<file path="src/rtl/cpu_paddle_driver.sv">
// rtl/cpu_paddle_driver.sv - CPU opponent that drives a players_logic button word from ball and paddle positions
module cpu_paddle_driver #(
  parameter int CLK_HZ      = 10_000_000,
  parameter int DECIDE_HZ   = 50,
  parameter int REACT_TICKS = 3,
  parameter int DEADBAND    = 2,
  parameter int HOME_POS    = 64
) (
  input  logic       clk,
  input  logic       rst,
  input  logic       enable,
  input  logic [6:0] ball_x,
  input  logic       ball_incoming,
  input  logic [6:0] paddle_pos,
  output logic [1:0] btns
);

  localparam int CUENTA = CLK_HZ / DECIDE_HZ;
  localparam int CW     = $clog2(CUENTA);
  localparam logic [CW-1:0] LAST_CNT = CW'(CUENTA - 1);
  localparam logic [6:0] HOME       = 7'(HOME_POS);
  localparam logic [6:0] EXIT_BAND  = 7'(DEADBAND);
  localparam logic [6:0] ENTRY_BAND = 7'(2 * DEADBAND);

  localparam logic [1:0] S_IDLE   = 2'd0;
  localparam logic [1:0] S_HOLD   = 2'd1;
  localparam logic [1:0] S_SEEK_L = 2'd2;
  localparam logic [1:0] S_SEEK_R = 2'd3;

  logic [CW-1:0]     cont_q, cont_d;
  logic              tick;
  logic [6:0]        line_q [REACT_TICKS];
  logic [6:0]        goal;
  logic [6:0]        target;
  logic signed [7:0] diff;
  logic              diff_pos;
  logic [6:0]        mag;
  logic [1:0]        state_q, state_d;
  logic [1:0]        btns_q, btns_d;

  // Decision-rate tick: one cycle high at the end of each counter period
  always_comb begin
    tick   = (cont_q == LAST_CNT);
    cont_d = tick ? '0 : cont_q + CW'(1);
  end

  // Goal selection and error against the delayed target
  always_comb begin
    goal     = ball_incoming ? ball_x : HOME;
    target   = line_q[REACT_TICKS-1];
    diff     = $signed({1'b0, target}) - $signed({1'b0, paddle_pos});
    diff_pos = !diff[7] && (diff != 8'sd0);
    // |diff| fits in 7 bits since diff never reaches -128
    mag      = diff[7] ? (7'd0 - diff[6:0]) : diff[6:0];
  end

  // Hysteresis FSM: wide entry band to start seeking, narrow exit band to stop
  always_comb begin
    state_d = state_q;
    if (!enable) begin
      state_d = S_IDLE;
    end else if (tick) begin
      case (state_q)
        S_IDLE: state_d = S_HOLD;
        S_HOLD: begin
          if (mag > ENTRY_BAND) state_d = diff_pos ? S_SEEK_R : S_SEEK_L;
        end
        S_SEEK_L: begin
          if (mag <= EXIT_BAND) state_d = S_HOLD;
          else if (diff_pos)    state_d = S_SEEK_R;
        end
        S_SEEK_R: begin
          if (mag <= EXIT_BAND) state_d = S_HOLD;
          else if (diff[7])     state_d = S_SEEK_L;
        end
        default: state_d = S_IDLE;
      endcase
    end
  end

  // Button decode from the next state so btns is registered alongside the state
  always_comb begin
    case (state_d)
      S_SEEK_L: btns_d = 2'b01;
      S_SEEK_R: btns_d = 2'b10;
      default:  btns_d = 2'b00;
    endcase
  end

  // State, counter and reaction delay line; reset wins over a coincident tick
  always_ff @(posedge clk) begin
    if (rst) begin
      cont_q  <= '0;
      state_q <= S_IDLE;
      btns_q  <= 2'b00;
      for (int i = 0; i < REACT_TICKS; i++) line_q[i] <= HOME;
    end else begin
      cont_q  <= cont_d;
      state_q <= state_d;
      btns_q  <= btns_d;
      if (tick) begin
        for (int i = REACT_TICKS - 1; i > 0; i--) line_q[i] <= line_q[i-1];
        line_q[0] <= goal;
      end
    end
  end

  assign btns = btns_q;

endmodule

</file>
<file path="config.mk">
export PLATFORM = ihp-sg13g2
export DESIGN_NAME = cpu_paddle_driver
export DESIGN_NICKNAME = d
export VERILOG_FILES = /design/src/rtl/cpu_paddle_driver.sv
export SDC_FILE = /design/constraint.sdc
export NUM_CORES = 1
export LEC_CHECK = 0
export ABC_AREA = 1
export CORE_MARGIN = 25
export CORE_UTILIZATION = 61
export CTS_CLUSTER_SIZE = 4
export DETAILED_ROUTE_END_ITERATION = 16
export DONT_BUFFER_PORTS = 1
export HOLD_SLACK_MARGIN = 0.03
export PLACE_DENSITY = 0.78
export SYNTH_ARGS = -nofsm -noshare
export SYNTH_HDL_FRONTEND = slang
export SYNTH_SLANG_ARGS = --single-unit
</file>
<file path="constraint.sdc">
create_clock -name clk -period 4.1 [get_ports clk]
set_input_delay 0.82 -clock clk [delete_from_list [all_inputs] [get_ports clk]]
set_output_delay 0.82 -clock clk [all_outputs]
set_load 0.005 [all_outputs]
</file>
==> impl_results.md, run 1 <==
* Register area share after synthesis at between 50% and 60%
* Via count at roughly 1700
* DRC errors left at 0
* Crit. End Element: register
* Hold EP: cont_q[0]
* Pwr Density at ~170 nW/um^2
* Crit Path Class: input port to register
* Crit-path cells: inv_1 > nor2_1 > o21ai_1 > nand2_1 > nand2_2 > nand2_1 > nand2_2 > nand2_2 > nand2_2 > nand2_1 > nand2_1 > nand2_2 > nand2_1 > nand2_1 > nand2_1 > nand2_1 > nor2_2 > nand2_1 > nand2_1 > nand2_2 > nand2_1 > nand2_1 > nor2_1
* Final Cell Area at 4600 um^2
* Synth Flop Type: dfrbpq_1
* Hold path cells at 1
* WP data arrival at about 2.2 ns
* DR pass1 iterations at 4
* Post-route clock period utilization at between 50% and 60%
* Total CTS buffers at 9
* CP startpoint kind: input port
* Mapped cell area at ~4000 um^2
* Ant. Diodes at 0
* Fin Setup TNS at 0 ns
* Drt total wl at just under 6000 um
* Hold Crit Start: cont_q[0]
* Initial drt markers at 69
* Hold_buf cts at 0
* Clk_skew at 0.00360 ns
* Worst-margin pin slew at roughly 0.25 ns
* Area fraction of the dominant cell type after synthesis at between 50% and 60%
* Req. time, crit path at between 4 and 5 ns
* Relative slew slack at between 90% and 100%
* Leakage at 135 nW
* Die area at 17400 um^2
* Layout Nets at about 360
* Synth unique cells at 25
* Fmax at 469 MHz
* Slack of the worst reg-to-reg path at between 2 and 2.5 ns
* I/O Buffers at 0
* Clk slew on worst S/H paths at 0.04 ns
* Area leader, netlist: dfrbpq_1
* CP max stage cell: o21ai_1
* Worst hold-check path type: register to register
* CP max stage delay at between 0.1 and 0.15 ns
* Max-fanout violation count at 0
* DP Area at 4450 um^2
* YS warnings at 1
* Die height at roughly 130 um
* Register bit total from synthesis at between 40 and 50
* Max Cap Viol at 0
* H-tree Lvls at 3
* IO Pins at 20
* Initial Util at a little under two thirds
* Synth top area cells: dfrbpq_1 (51%), nand2_1 (7.4%), nor2_1 (5.6%), inv_1 (5.4%), nand2_2 (5.0%)
* Post-synth top cells: dfrbpq_1 (43), nand2_1 (42), inv_1 (41), nor2_1 (32), o21ai_1 (21)
* CP dominant cell by count: nand2_1
* Largest net degree at the start of global routing at 9
* CTS Sinks at 43
* RSZ-0062 raised after global routing: false
* Status: complete, no violations
* Worst r2r src: cont_q[0]
* Most frequent cell after synthesis: dfrbpq_1
* Final setup viols at 0
* TritonCTS clock tree: done
* Layout area overhead at 12.0%
* Cts repair resizes at 0
* Max rail drop VDD at approximately 0.004 V
* Fillers at about 320
* # rows at 21
* Die W at roughly 130 um
* Period minus WS final at about 2.1 ns
* Post-route ant nets at 0
* Mapped Avg Cell Area at approximately 15 um^2
* Wire per inst at between 15 and 20 um
* N_taps at 0
* Clock latency on the worst-skew pair at approximately 0.22 ns
* Reg2Reg Depth at 26
* Setup Fix Bufs, Post-CTS at 0
* Core footprint at around 6500 um^2
* First-pass GRT wire length at just under 10000 um
* Gate Count Post-Synth at 282
* Via-to-Cell Ratio at 5.00
* Final Hold Fails at 0
* Total track usage at 4.96%
* Final HPWL DP at ~4700 um
* Gr ovfl total at 0
* CTS Buffer Depth at 2
* Critical R2R Capture: cont_q[17]
* Crit-path max FO at 7
* Root Driver: buf_4
* Slew Limit Fails at 0
* Vias in the first global route at between 1500 and 2000
* Share of cells above drive strength 1 at 12.9%
* Antenna violations before repair at 0
* Placer Congestion at approximately 0.49
-- cells by family after synthesis --
family / share of synthesized area [%]
compound gates: 6.04
xor+xnor: 3.88
buf+inv: 7.46
flops: 51.2
other cells: 0.177
simple gates: 31.2
-- registers in the layout, indices dropped and copies added, names as in the netlist --
| signal | count |
|---|---|
| cont_q | 18 |
| line_q | 21 |
| state_q | 2 |
| btns | 2 |
-- how the worst max path moves through the flow --
stage | end | cells past startpoint | from | slack [ns]
after floorplan | btns[1] | 23 | paddle_pos[0] | 1.92
after global placement | btns[1] | 23 | paddle_pos[0] | 1.80
after detailed placement | btns[1] | 23 | paddle_pos[0] | 1.73
after CTS | btns[1] | 23 | paddle_pos[0] | 1.97
after global routing | btns[1] | 23 | paddle_pos[0] | 1.78
final | btns[1] | 23 | paddle_pos[1] | 1.97
-- worst max-delay path, delay by kind of cell --
kind                   cells  cell delay, ns
AND/OR/NAND/NOR           21            1.27
AO/OA/AOI/OAI              1            0.12
buffers and inverters      1            0.03
-- per-layer routing --
metal / vias up / global-route usage (%) / wire length [um]
Metal1: 992 / - / -
Metal3: 25 / 8.00 / 2540
Metal2: 694 / 12.3 / 3250
Metal5: - / 0 / 0
Metal4: 0 / 0 / 78
-- placed cells by master, fill, tap and decap left out --
master,n
inv_1,46
dfrbpq_1,43
tiehi,43
nand2_1,42
nor2_1,32
o21ai_1,21
nor3_1,20
nand2_2,19
nand3_1,11
buf_4,9
xnor2_1,8
inv_2,7
buf_1,7
nor2_2,6
nand2b_1,6
nor4_1,4
a21oi_1,4
xor2_1,3
nand4_1,2
nor2b_1,2
a22oi_1,2
inv_4,1
nor2b_2,1
and3_1,1
nand3b_1,1
nor3_2,1
-- where the power goes --
group	internal (W)	switching, W
Combinational	0.00000972	0.0000203
Clock	0.0000843	0.0000908
Sequential	0.000564	0.000000851
-- metrics by stage --
step | util (%) | total power (W) | hold slack (ns) | instances | setup WS, ns
3_3_place_gp | 68.6 | 0.000600 | 0.273 | 328 | 1.80
5_1_grt | 71.1 | 0.000796 | 0.304 | 342 | 1.78
2_1_floorplan | - | 0.000596 | 0.258 | 324 | 1.92
6_report | 71.1 | 0.000770 | 0.281 | 342 | 1.97
4_1_cts | 71.1 | 0.000774 | 0.286 | 342 | 1.97
3_5_place_dp | 68.6 | 0.000601 | 0.273 | 328 | 1.73
-- layout make-up --
| class | instances | area [um^2] | share of cell area [%] |
|---|---|---|---|
| Tie cell | 43 | 312 | 6.78 |
| Multi-Input combinational cell | 186 | 1690 | 36.7 |
| Inverter | 49 | 285 | 6.19 |
| Sequential cell | 43 | 2110 | 45.8 |
| Clock buffer | 9 | 131 | 2.84 |
| Timing Repair Buffer | 7 | 50.8 | 1.10 |
| Clock inverter | 5 | 27.2 | 0.591 |
Power figures use the tool's default switching activity.
==> inputs of run 2 (changes only) <==
==> constraint.sdc (replaced) <==
create_clock -name clk -period 2 [get_ports clk]
set_input_delay 0.4 -clock clk [delete_from_list [all_inputs] [get_ports clk]]
set_output_delay 0.4 -clock clk [all_outputs]
set_load 0.005 [all_outputs]
==> impl_results.md, run 2 (synthesis gave the netlist of run 1 again) <==
* TritonCTS clock tree: done
* Final core occ at a little under three quarters
* Die height at around 130 um
* Worst-margin pin slew at between 0.2 and 0.25 ns
* Slew Limit Fails at 0
* Leakage at 134 nW
* RSZ-0062 raised after global routing: false
* DRC errors left at 0
* Gr ovfl total at 0
* CP startpoint: cont_q[1]
* CTS Sinks at 43
* H-tree Lvls at 3
* Total power of the final layout at between 0.0015 and 0.002 W
* Wire per inst at between 15 and 20 um
* Setup Fix Bufs, Post-CTS at 0
* Initial Util at between 60 and 70%
* Via-to-Cell Ratio at approximately 5
* Die area at between 15000 and 20000 um^2
* Hold_buf cts at 0
* Vias in the first global route at ~1700
* # rows at 21
* Clk slew on worst S/H paths at approximately 0.040 ns
* Fmax at roughly 580 MHz
* Hold Crit Start: rst
* Largest net degree at the start of global routing at 9
* Initial drt markers at a little under 90
* DR WL Metal3 at about 2400 um
* Via count at between 1500 and 2000
* DR pass1 iterations at 4
* Commonest non-fill, non-tap cell in the layout: inv_1
* Pwr Density at ~340 nW/um^2
* I/O Buffers at 0
* Fin Setup TNS at 0 ns
* Period minus WS final at approximately 1.7 ns
* Most flops, register: line_q
* WP data arrival at ~1.8 ns
* Root Driver: buf_4
* Number of flip-flops in the largest register at 21
* Share of cells above drive strength 1 at approximately an eighth
* Top Registers: line_q: 21 flops, cont_q: 18 flops
* Final Hold Fails at 0
* Layout Nets at 357
* Fillers at around 330
* Relative slew slack at between 90% and 100%
* Final HPWL DP at about 4500 um
* Ant. Diodes at 0
* Crit. End Element: register
* Post-route clock period utilization at between 80% and 90%
* Drt total wl at roughly 5700 um
* Max Cap Viol at 0
* Req. time, crit path at approximately 2.1 ns
* Max rail drop VDD at ~0.0026 V
* Die W at about 130 um
* Clock latency on the worst-skew pair at between 0.2 and 0.25 ns
* Layout area overhead at 12.0%
* Total CTS buffers at 9
* Metal4 Routed Length at 49 um
* Final setup viols at 0
* Antenna violations before repair at 0
* Most frequent cells in the layout: inv_1 (46), dfrbpq_1 (43), tiehi (43)
* Worst hold-check path type: input port to register
* Total track usage at under 10%
* Clk_skew at approximately 0.0032 ns
* Status: complete, no violations
* DP Worst Slack at approximately 0.073 ns
* Cts repair resizes at 0
* Worst r2r src: cont_q[1]
* Crit-path max FO at 4
* Post-route worst setup slack at 0.262 ns
* WL Metal2 at around 3200 um
* Crit Path Class: register to register
* CTS Buffer Depth at 2
* Core footprint at between 6000 and 7000 um^2
* First-pass GRT wire length at between 9000 and 10000 um
* Placer Congestion at a little under 0.5
* IO Pins at 20
* Post-route ant nets at 0
* Max-fanout violation count at 0
* N_taps at 0
* CP startpoint kind: register
run 2: through the flow:
step / cell area [um^2] / hold slack, ns / cells
2_1_floorplan: 4420 / 0.258 / 324
3_3_place_gp: 4450 / 0.269 / 328
6_report: 4600 / 0.224 / 342
5_1_grt: 4600 / 0.200 / 342
3_5_place_dp: 4450 / 0.270 / 328
4_1_cts: 4600 / 0.219 / 342
run 2: critical path: stages, from the launching register on:
cell and delay [ns]:
dfrbpq_1 0.20, nand2_2 0.06, inv_2 0.04, nand2_2 0.05
inv_2 0.04, nand2_2 0.05, inv_2 0.04, nand2_2 0.05
inv_2 0.04, nand2_2 0.07, inv_4 0.04, nand2_2 0.05
nor2_2 0.09, nand2_2 0.07, nor2_2 0.08, nand2_2 0.07
nor2_2 0.08, nand2_2 0.06, nor2b_2 0.08, nand2_2 0.06
inv_2 0.04, nand2_2 0.04, inv_2 0.04, nand2_2 0.05
inv_2 0.04, nor2_2 0.03, nor3_2 0.05
run 2: worst paths after layout:
check             cells past startpoint  slack [ns]    endpoint
hold reg to reg                       1        0.29   cont_q[0]
setup / recovery                     26        0.26  cont_q[17]
setup reg to reg                     26        0.26  cont_q[17]
hold / removal                        1        0.22   cont_q[4]
run 2: layout make-up:
type	instances	area, um^2	share of cell area (%)
Tie cell	43	312	6.78
Multi-Input combinational cell	186	1690	36.7
Sequential cell	43	2110	45.8
Timing Repair Buffer	7	50.8	1.10
Inverter	49	285	6.19
Clock inverter	5	27.2	0.591
Clock buffer	9	131	2.84
run 2: report_power, final:
part	switching (W)	internal, W
registers	0.00000197	0.00116
clock network	0.000190	0.000173
logic	0.0000409	0.0000199
run 2: per-layer routing:
metal | global-route usage [%] | share of wire (%) | vias to the layer above
Metal4 | 0 | 0.87 | 0
Metal2 | 12.5 | 56 | 662
Metal5 | 0 | 0 | -
Metal1 | - | - | 995
Metal3 | 7.64 | 43 | 12
